**src/rtl/rf_pkg.sv**
```systemverilog
// Shared types and constants for the register-file write-back path.
// RF_WB_RR_EN (optional define) selects round-robin arbitration in rf_wb_prio.
package rf_pkg;

   localparam int XLEN     = 32;
   localparam int ADDR_W   = 5;
   localparam int NUM_REGS = 32;

   // Bit positions inside the one-hot grant vector
   localparam int GNT_ALU = 0;
   localparam int GNT_MEM = 1;

   typedef enum logic [0:0] {
      CLEAR = 1'b0,
      RUN   = 1'b1
   } rf_state_e;

   typedef struct packed {
      logic              valid;
      logic [ADDR_W-1:0] rd;
      logic [XLEN-1:0]   data;
   } wb_req_t;

endpackage

```
**src/rtl/rf_wb_prio.sv**
```systemverilog
// Grant logic for the ALU/load write-back requesters, with its arbitration state.
// Default: fixed mem priority with starvation override; RF_WB_RR_EN: 1-bit round robin.
module rf_wb_prio
   import rf_pkg::*;
#(
   parameter int STARVE_LIMIT = 4
) (
   input  logic       clk,
   input  logic       reset,
   input  logic       en,
   input  logic       alu_valid,
   input  logic       mem_valid,
   output logic [1:0] grant
);

   logic conflict;
   assign conflict = en && alu_valid && mem_valid;

`ifdef RF_WB_RR_EN

   // Set when the ALU took the last conflicting grant; reset value favours mem.
   logic alu_last_reg;

   always_comb begin
      grant = '0;
      if (conflict) begin
         if (alu_last_reg) grant[GNT_MEM] = 1'b1;
         else              grant[GNT_ALU] = 1'b1;
      end else if (en && alu_valid) begin
         grant[GNT_ALU] = 1'b1;
      end else if (en && mem_valid) begin
         grant[GNT_MEM] = 1'b1;
      end
   end

   always_ff @(posedge clk or posedge reset) begin
      if (reset) begin
         alu_last_reg <= 1'b1;
      end else if (conflict) begin
         alu_last_reg <= grant[GNT_ALU];
      end
   end

`else

   localparam int CNT_W = $clog2(STARVE_LIMIT + 1);
   localparam logic [CNT_W-1:0] LIMIT = CNT_W'(STARVE_LIMIT);

   logic [CNT_W-1:0] starve_reg;
   logic [CNT_W-1:0] starve_next;

   always_comb begin
      grant = '0;
      if (conflict) begin
         if (starve_reg >= LIMIT) grant[GNT_ALU] = 1'b1;
         else                     grant[GNT_MEM] = 1'b1;
      end else if (en && alu_valid) begin
         grant[GNT_ALU] = 1'b1;
      end else if (en && mem_valid) begin
         grant[GNT_MEM] = 1'b1;
      end
   end

   // Counts consecutive denied ALU cycles; saturates at the limit.
   always_comb begin
      starve_next = starve_reg;
      if (!en || !alu_valid || grant[GNT_ALU]) begin
         starve_next = '0;
      end else if (starve_reg < LIMIT) begin
         starve_next = starve_reg + 1'b1;
      end
   end

   always_ff @(posedge clk or posedge reset) begin
      if (reset) starve_reg <= '0;
      else       starve_reg <= starve_next;
   end

`endif

endmodule

```
**src/rtl/rf_wb_arbiter.sv**
```systemverilog
// Write-back controller for the register file write port: post-reset clear of all
// registers, then ALU/load arbitration. RF_WB_RR_EN selects round-robin arbitration.
module rf_wb_arbiter
   import rf_pkg::*;
#(
   parameter int XLEN         = rf_pkg::XLEN,
   parameter int ADDR_W       = rf_pkg::ADDR_W,
   parameter int STARVE_LIMIT = 4
) (
   input  logic              clk,
   input  logic              reset,
   input  logic              alu_valid,
   output logic              alu_ready,
   input  logic [ADDR_W-1:0] alu_rd,
   input  logic [XLEN-1:0]   alu_data,
   input  logic              mem_valid,
   output logic              mem_ready,
   input  logic [ADDR_W-1:0] mem_rd,
   input  logic [XLEN-1:0]   mem_data,
   output logic              rf_we,
   output logic [ADDR_W-1:0] rf_waddr,
   output logic [XLEN-1:0]   rf_wdata,
   output logic              init_done
);

   localparam logic [ADDR_W-1:0] LAST_IDX = ADDR_W'(NUM_REGS - 1);

   rf_state_e         state_reg;
   logic [ADDR_W-1:0] clr_idx_reg;
   logic              run_active;
   logic [1:0]        grant;
   wb_req_t           alu_req;
   wb_req_t           mem_req;
   wb_req_t           win;

   // Grants open only once init_done is up, so the last clear write is never overlapped.
   assign run_active = (state_reg == RUN) && init_done;

   rf_wb_prio #(
      .STARVE_LIMIT (STARVE_LIMIT)
   ) u_prio (
      .clk       (clk),
      .reset     (reset),
      .en        (run_active),
      .alu_valid (alu_valid),
      .mem_valid (mem_valid),
      .grant     (grant)
   );

   assign alu_ready = grant[GNT_ALU];
   assign mem_ready = grant[GNT_MEM];

   always_comb begin
      alu_req = '{valid: alu_valid, rd: alu_rd, data: alu_data};
      mem_req = '{valid: mem_valid, rd: mem_rd, data: mem_data};
      win     = grant[GNT_MEM] ? mem_req : alu_req;
   end

   always_ff @(posedge clk or posedge reset) begin
      if (reset) begin
         state_reg   <= CLEAR;
         clr_idx_reg <= '0;
         rf_we       <= 1'b0;
         rf_waddr    <= '0;
         rf_wdata    <= '0;
         init_done   <= 1'b0;
      end else begin
         case (state_reg)
            CLEAR: begin
               rf_we    <= 1'b1;
               rf_waddr <= clr_idx_reg;
               rf_wdata <= '0;
               if (clr_idx_reg == LAST_IDX) state_reg <= RUN;
               else                         clr_idx_reg <= clr_idx_reg + 1'b1;
            end
            RUN: begin
               init_done <= 1'b1;
               // x0 grants are consumed but leave the port idle and address/data held
               if (win.valid && (|grant) && (win.rd != '0)) begin
                  rf_we    <= 1'b1;
                  rf_waddr <= win.rd;
                  rf_wdata <= win.data;
               end else begin
                  rf_we    <= 1'b0;
               end
            end
            default: state_reg <= CLEAR;
         endcase
      end
   end

endmodule

```
**config.mk**
```make
export PLATFORM = asap7
export DESIGN_NAME = rf_wb_arbiter
export DESIGN_NICKNAME = d
export VERILOG_FILES = /design/src/rtl/rf_pkg.sv /design/src/rtl/rf_wb_prio.sv /design/src/rtl/rf_wb_arbiter.sv
export SDC_FILE = /design/constraint.sdc
export NUM_CORES = 1
export LEC_CHECK = 0
export BUFFER_PORTS_ARGS = -buffer_cell BUFx2_ASAP7_75t_R
export CAP_MARGIN = 10
export CORE_UTILIZATION = 56
export CORNER = WC
export CTS_CLUSTER_SIZE = 28
export DETAILED_ROUTE_END_ITERATION = 6
export GPL_TIMING_DRIVEN = 0
export PLACE_DENSITY = 0.95
export RECOVER_POWER = 100
export SYNTH_ARGS = -nofsm -noshare
export SYNTH_HDL_FRONTEND = slang
export SYNTH_SLANG_ARGS = --single-unit
```
**constraint.sdc**
```tcl
# times in ps, capacitances in fF
create_clock -name clk -period 1040 [get_ports clk]
set_input_delay 52 -clock clk [delete_from_list [all_inputs] [get_ports clk]]
set_output_delay 52 -clock clk [all_outputs]
set_load 2 [all_outputs]
```
==> results.toml, run 1 <==
[floorplan]
die_w_um = 10.9
rows = 32
dieArea_sq_um = 119
coreArea_sq_um = 76.5
start_util_pct = 57.9
pin_count = 119
die_h_um = 10.9

[critical_path]
critPathKind = "flop to flop"
start_kind = "flop"
cp-end-kind = "flop"
startpoint = "state_reg"
worstReg2RegStart = "state_reg"
timing.critical_path.arrival_ps = 677
required_ps = 1124
crit_fanout = 10

[clocking]
cts_sinks = 48
cts_resized = 0
clk_path_buf_depth = 2
ctsHoldBuffers = 4
cts_setup_buffers = 0
cts_tree = "built"
clk-insertion-delay-late_ps = 88
h-tree-depth = 2
clkTransAtPathRegs_ps = 66
cts_made_buffers = 5
cts_root_buffer = "BUFx2"

[routing]
num_vias = 3872
via_per_inst = 6.51
drt_wl_total_um = 1060
drt.antenna.violating_nets = 0
drc = 0
wl_per_cell_um = 1.77
dr.pass1.iters = 4
first_iter_violations = 133

[finish]
largest_reg_flops = 32
layout_common_cells = "BUFx2 (183), INVx1 (50), DFFASRHQNx1 (48), TIEHIx1 (48)"
finalNetCount = 608
instances_no_fill = 595
utilization_pct = 75.2
layout_commonest_cell = "BUFx2"
drive_gt1_share_pct = 50.5
diodes = 0
syn_to_final_growth_pct = 30.0

[timing]
period_needed_ps = 593
final_hold_viol_count = 0
slew_headroom_pct = 33.3
setup_tns_ps = 0
final.period_utilization_pct = 57.1
fmax_ghz = 1.69
finClkSkew_ps = 10.7
worst_slew_pin_slew_ps = 213
slew_violations = 0
rsz0062_at_grt = "no"
setup_viol = 0

[global_route]
grt_pass1_wl_um = 1720
first_global_vias = 3702
grt.total_usage_pct = 11.0
grt_max_degree = 20
gr-total-overflow = 0

[placement]
dp_cells = 583
place.gp.congestion = 0.527
io_buffers = 118
hpwl_um = 842

[synthesis]
synthCells = 352
syn_area_per_cell_sq_um = 0.126
synthDistinctLibCells = 26
synthTopCellsByArea = "DFFASRHQNx1 (41%), OA211x2 (9.0%), AND2x2 (7.5%)"
synthArstFlopShare_pct = 100
synth-main-ff-cell = "DFFASRHQNx1"
synth-seq-cells = 48
synth_warnings = 1
ys_seq_area_share_pct = 41.1
yosys.area.top_type = "DFFASRHQNx1"
synth_top_cell_area_share_pct = 41.1
netlist_area_sq_um = 44.3

[status]
status = "complete, no violations"

[run]
drv_cap = 0

[power]
p_per_area_nw_per_um2 = 1760
p_leak_nw = 559
total_power_mw = 0.101
vdd_drop_max_mv = 0.557

[worst_hold_path]
min_path_type = "primary input to flop"
hold_start = "mem_valid"
synth_stat cells (3+ instances only):
master / number
AND2x2: 38
AND3x1: 4
AND5x1: 3
AO21x1: 38
AO221x1: 3
AOI21x1: 7
BUFx2: 24
BUFx3: 32
DFFASRHQNx1: 48
INVx1: 49
NAND2x1: 8
NOR2x1: 6
OA211x2: 34
OR2x2: 3
OR3x1: 38
OR4x1: 5
layout make-up:
class	instances	area (sq um)
clock buffers	7	0.714
well taps	64	1.87
fillers	410	18.9
clock inverters	1	0.0729
tie cells	48	2.10
inverters	50	2.19
repair buffers	124	9.04
plain buffers	56	4.11
multi-input cells	197	19.3
flip-flops and latches	48	18.2
power by group:
part	switching (mW)	leakage, nW	internal (mW)
sequential	0.00137	123	0.0399
combinational	0.0164	424	0.0201
clock	0.0135	12.4	0.00928
path summary, 6_finish.rpt:
check,to,cells past startpoint,slack (ps)
setup / recovery,rf_wdata[27],9,447
hold / removal,u_prio.starve_reg[1],3,19
setup reg to reg,rf_wdata[27],9,447
hold reg to reg,init_done,1,89
max in group asynchronous,rf_wdata[20],5,745
min in group asynchronous,rf_wdata[30],3,37
kinds of logic after synthesis:
group           after synthesis  share of synthesized area, %
flops                        48                          41.1
simple gates                106                          21.4
other cells                   1                        0.0988
buf+inv                     106                          15.2
xor+xnor                      2                         0.724
compound gates               89                          21.5
per-layer routing:
layer  up-vias  global-route usage, %  wire [um]
M3         339                   22.1        504
M4          74                   2.61        125
M5           0                   4.65         70
M6           0                      0          0
M1        1454                      -          -
M2        2005                   24.3        355
M7           -                      0          0
through the flow:
stage               hold slack (ps)  instance area (sq um)  setup WS (ps)
global route                   16.8                   57.6            427
floorplan                      62.4                   46.3            534
finish                         19.4                   57.6            447
detailed placement             85.5                   57.3            486
global placement               88.7                   56.8            490
CTS                            4.66                   58.3            473
critical path, cell delays in order, from the launching register on:
cell and delay, ps:
DFFASRHQNx1 125, OR2x2 51, AO211x2 46, INVx1 39, OR4x1 77, AOI22x1 52
NOR2x1 52, BUFx2 59, OA211x2 56, BUFx2 31
(Power assumes the default switching activity.)
==> run 2: changes to the inputs <==
- CORE_UTILIZATION: 56 -> 47
- PLACE_DENSITY: 0.95 -> 0.88
- clock period: 1040 -> 480 ps (I/O delays scaled with it)
==> run 2 against run 1 <==
Effect of this change:
- the flow now finishes with violations (negative setup slack)
- sequential power grew 120%
- sequential share of layout area is 0.66 points lower
- clock skew decreased by 2.5 ps
- cell count grew 0.50%
- count of clock-buffer cells in the layout is 1 higher
- utilization fell by 11 points
- critical path type unchanged
- critical endpoint is now rf_wdata[2]
==> results.toml, run 2 (synthesized netlist as in run 1, its figures left out) <==
[timing]
worst_slew_pin_slew_ps = 228
period_needed_ps = 491
slew_violations = 0
slew_headroom_pct = 28.6
final.period_utilization_pct = 102
fmax_ghz = 2.04
finClkSkew_ps = 8.20
rsz0062_at_grt = "yes"
hold_ws_ps = 9.59
setup_viol = 10
timing.final.ws_setup_ps = -11.2
final_hold_viol_count = 0

[routing]
drt.antenna.violating_nets = 0
drt_wl_total_um = 1040
dr.pass1.iters = 3
first_iter_violations = 114
num_vias = 3744
wl_per_cell_um = 1.74
drc = 0
via_per_inst = 6.26

[placement]
dp_cells = 589
place.gp.congestion = 0.531
hpwl_um = 827
io_buffers = 118
dpl_cell_area_sq_um = 57.4

[floorplan]
rows = 35
coreArea_sq_um = 91.3
dieArea_sq_um = 137
die_h_um = 11.7
start_util_pct = 48.5
die_w_um = 11.7
pin_count = 119

[clocking]
clkTransAtPathRegs_ps = 60
clk_path_buf_depth = 2
h-tree-depth = 2
cts_sinks = 48
cts_root_buffer = "BUFx2"
cts_made_buffers = 5
clk-insertion-delay-late_ps = 82
cts_tree = "built"

[critical_path]
critPathSlowestCell = "DFFASRHQNx1"
reg2reg_depth = 9
timing.critical_path.arrival_ps = 549
worstReg2RegStart = "state_reg"
crit_fanout = 10
start_kind = "flop"
rrSetupSlack_ps = -11
required_ps = 538
r2r_end = "rf_wdata[2]"
cp.depth = 9
worst-path-buf-inv = 3
path_common_cell = "BUFx6f"
critPathKind = "flop to flop"
cp-end-kind = "flop"
critPathTopFamily = "simple AND/OR/NAND/NOR gates"
slowest_delay_ps = 107
critical_path.cell_chain = "OR2x2 > AO211x2 > OR4x1 > AOI22x1 > BUFx6f > BUFx6f > OR3x1 > OA211x2 > BUFx3"

[finish]
ff_latch_area_sq_um = 18.2
final_cell_area_sq_um = 58.8
syn_to_final_growth_pct = 32.8
layout_common_cells = "BUFx2 (162), INVx1 (49), DFFASRHQNx1 (48), TIEHIx1 (48)"
multi_input_comb_area_sq_um = 19.5
largest_reg_flops = 32
layout_commonest_cell = "BUFx2"
finalNetCount = 605
drive_gt1_share_pct = 50.6
instances_no_fill = 598
utilization_pct = 64.4
diodes = 0
n_fill_cell = 504

[global_route]
grt_max_degree = 19
grt.total_usage_pct = 9.28
gr-total-overflow = 0
grt_pass1_wl_um = 1660
first_global_vias = 3806

[status]
status = "complete, but fails checks"
violations = "negative setup slack"

[power]
p_per_area_nw_per_um2 = 3610
total_power_mw = 0.212
vdd_drop_max_mv = 1.36
p_leak_nw = 616

[worst_hold_path]
min_path_type = "primary input to flop"
hold_start = "alu_rd[2]"
hold_path_depth = 4
min_to = "rf_waddr[1]"

[run]
drv_cap = 0
run 2: changes by cell type in the layout (fill, tap and decap cells not counted), sizes merged:
cell	before	now
INV	51	50
BUF	187	184
NOR2	6	7
run 2: through the flow:
stage	setup WS, ps	setup TNS, ps
after floorplan	-17.7	-519
after global placement	-80.8	-2498
after detailed placement	-81.1	-2518
after CTS	-10.2	-240
after global routing	-30.5	-539
final	-11.2	-51.6
run 2: power by group:
part           switching [mW]  internal, mW
Clock                  0.0274        0.0170
Sequential            0.00287        0.0865
Combinational          0.0351        0.0427
Total                  0.0653         0.146
run 2: worst max-delay path by stage:
stage,from,end
after global placement,state_reg,rf_wdata[25]
after detailed placement,state_reg,rf_wdata[19]
after CTS,u_prio.starve_reg[2],rf_wdata[25]
after floorplan,state_reg,rf_wdata[24]
final,state_reg,rf_wdata[2]
after global routing,u_prio.starve_reg[2],rf_wdata[2]
run 2: cell type report:
cell class                      instances  share of cell area, %
Timing Repair Buffer                  145                   18.6
Sequential cell                        48                   30.9
Buffer                                 31                   5.31
Clock buffer                            8                   1.17
Multi-Input combinational cell        198                   33.2
Tap cell                               70                   3.47
Tie cell                               48                   3.57
Inverter                               50                   3.77
run 2: timing repair:
item | CTS | global route
hold endpoints to repair | 20 | 3
hold buffers | 7 | 2
setup buffers | 10 | 4
resized for setup | 20 | 12
endpoints found under the setup margin | 36 | 34
gates cloned | 0 | 4
pin swaps | 3 | 2
run 2: routing by layer:
layer  wire length, um  GRT usage [%]
M7                   0              0
M6                   0              0
M5                  63           3.13
M4                 128           2.94
M3                 509           19.7
M2                 343           19.5
run 2: worst min-delay path: stages:
cell and delay, ps:
BUFx2 24, AOI21x1 17, AO21x1 29, AO21x1 30
==> run 3: changes to the inputs <==
- BUFFER_PORTS_ARGS: -buffer_cell BUFx2_ASAP7_75t_R -> -buffer_cell BUFx4_ASAP7_75t_R
- CORE_UTILIZATION: 47 -> 48
- CTS_BUF_LIST: unset -> BUFx4_ASAP7_75t_R BUFx8_ASAP7_75t_R
- PLACE_DENSITY: 0.88 -> 0.8
==> run 3 against run 2 <==
Effect of this change:
- combinational power increased by 12%
- utilization increased by 3.9 points
- cell count decreased by 1.2%
- non-clock buffer count decreased by 7
- worst hold slack improved by 3.9 ps
- largest cell class unchanged
- worst setup slack improved by 2.0 ps
- cell area increased by 4.9%
- first-iteration DRC count decreased by 61%
- register-to-register slack improved by 2 ps
- clock skew decreased by 3.0 ps
- count of clock-buffer cells in the layout unchanged
- die area decreased by 1.7%
- the run still ends with negative setup slack unresolved
==> results.toml, run 3 (synthesized netlist as in run 1, its figures left out) <==
[power]
p_leak_nw = 678
vdd_drop_max_mv = 1.87
total_power_mw = 0.231
p_per_area_nw_per_um2 = 3740

[placement]
dp_cells = 589
place.gp.congestion = 0.545
dpl_cell_area_sq_um = 60.9
dpl_worst_slack_ps = -88.1
hpwl_um = 830
io_buffers = 118

[routing]
drt.antenna.violating_nets = 0
wl_m4_um = 114
routed-wl-m3_um = 491
wl_per_cell_um = 1.77
drc = 0
via_per_inst = 6.26
first_iter_violations = 45
num_vias = 3700
dr.pass1.iters = 4
m2_length_um = 373
drt_wl_total_um = 1040

[timing]
final.period_utilization_pct = 102
slew_headroom_pct = 32.0
finClkSkew_ps = 5.15
setup_viol = 6
final_hold_viol_count = 0
setup_tns_ps = -41.4
hold_ws_ps = 13.5
period_needed_ps = 489
timing.final.ws_setup_ps = -9.24
fmax_ghz = 2.04
rsz0062_at_grt = "yes"
worst_slew_pin_slew_ps = 218
slew_violations = 0

[status]
violations = "negative setup slack"
status = "complete, but fails checks"

[critical_path]
path_common_cell = "BUFx6f"
timing.critical_path.arrival_ps = 544
rrSetupSlack_ps = -9
critical_path.cell_chain = "INVx1 > AO211x2 > INVx3 > OR4x1 > AOI22x1 > BUFx6f > BUFx6f > OR3x1 > OA211x2 > BUFx3"
slowest_delay_ps = 98
cp-end-kind = "flop"
required_ps = 534
start_kind = "flop"
critPathSlowestCell = "DFFASRHQNx1"
crit_fanout = 10
critPathKind = "flop to flop"

[global_route]
gr-total-overflow = 0
grt_pass1_wl_um = 1710
grt_max_degree = 22
grt.total_usage_pct = 9.60
first_global_vias = 3761

[worst_hold_path]
min_path_type = "primary input to flop"

[finish]
final_cell_area_sq_um = 61.7
largest_reg_flops = 32
finalNetCount = 598
diodes = 0
drive_gt1_share_pct = 49.9
instances_no_fill = 591
syn_to_final_growth_pct = 39.3
layout_common_cells = "BUFx4 (125), INVx1 (49), DFFASRHQNx1 (48), TIEHIx1 (48)"
layout_commonest_cell = "BUFx4"
utilization_pct = 68.3

[floorplan]
die_h_um = 11.6
pin_count = 119
rows = 35
coreArea_sq_um = 90.3
die_w_um = 11.6
start_util_pct = 49.0
dieArea_sq_um = 135

[clocking]
h-tree-depth = 2
cts_tree = "built"
clk-insertion-delay-late_ps = 82
cts_sinks = 48
clk_path_buf_depth = 2
cts_root_buffer = "BUFx4"
cts_made_buffers = 5
clkTransAtPathRegs_ps = 38

[run]
drv_cap = 0
[run 3: changes by cell type in the layout (fill, tap and decap cells not counted)]
cell	before	now
BUFx2	162	31
BUFx4	0	125
BUFx3	9	8
BUFx6f	10	11
BUFx4f	0	1
BUFx12f	2	0
[run 3: critical path, delay by kind of cell, from the launching register on]
kind / cells / cell delay [ps]
DFF: 1 / 98
and+or+nand+nor: 2 / 85
buffers and inverters: 5 / 145
AOI/OAI and AO/OA: 3 / 130
[run 3: area by class of cell]
type	instances	area, sq um
multi-input cells	198	19.5
flip-flops and latches	48	18.2
plain buffers	30	2.84
well taps	70	2.04
clock buffers	8	0.889
tie cells	48	2.10
fillers	532	28.7
repair buffers	139	13.9
inverters	50	2.22
[run 3: routing by layer]
metal  share of wire (%)  GRT usage (%)
M5                   6.1           3.49
M6                     0              0
M3                    47           19.6
M4                    11           2.54
M7                     0              0
M2                    36           21.4
[run 3: timing repair]
| item | CTS | global route |
|---|---|---|
| endpoints found under the setup margin | 37 | 33 |
| endpoints found under the hold margin | 18 | 0 |
| cloned | 0 | 4 |
| hold buffers | 5 | 0 |
| setup buffers | 8 | 3 |
| pin swaps | 3 | 6 |
| gates resized for setup | 17 | 14 |
[run 3: path summary, 6_finish.rpt]
check | end | cells after the start | start
max | rf_wdata[9] | 10 | u_prio.starve_reg[2]
max reg2reg | rf_wdata[9] | 10 | u_prio.starve_reg[2]
min reg2reg | clr_idx_reg[4] | 1 | clr_idx_reg[3]
min | rf_waddr[1] | 4 | alu_rd[1]
max in group asynchronous | u_prio.starve_reg[2] | 6 | reset
min in group asynchronous | rf_wdata[2] | 4 | reset
[run 3: where the power goes]
part           internal, mW  leakage, nW  switching (mW)
clock                0.0260         14.9          0.0272
sequential           0.0867          123         0.00299
combinational        0.0523          540          0.0346
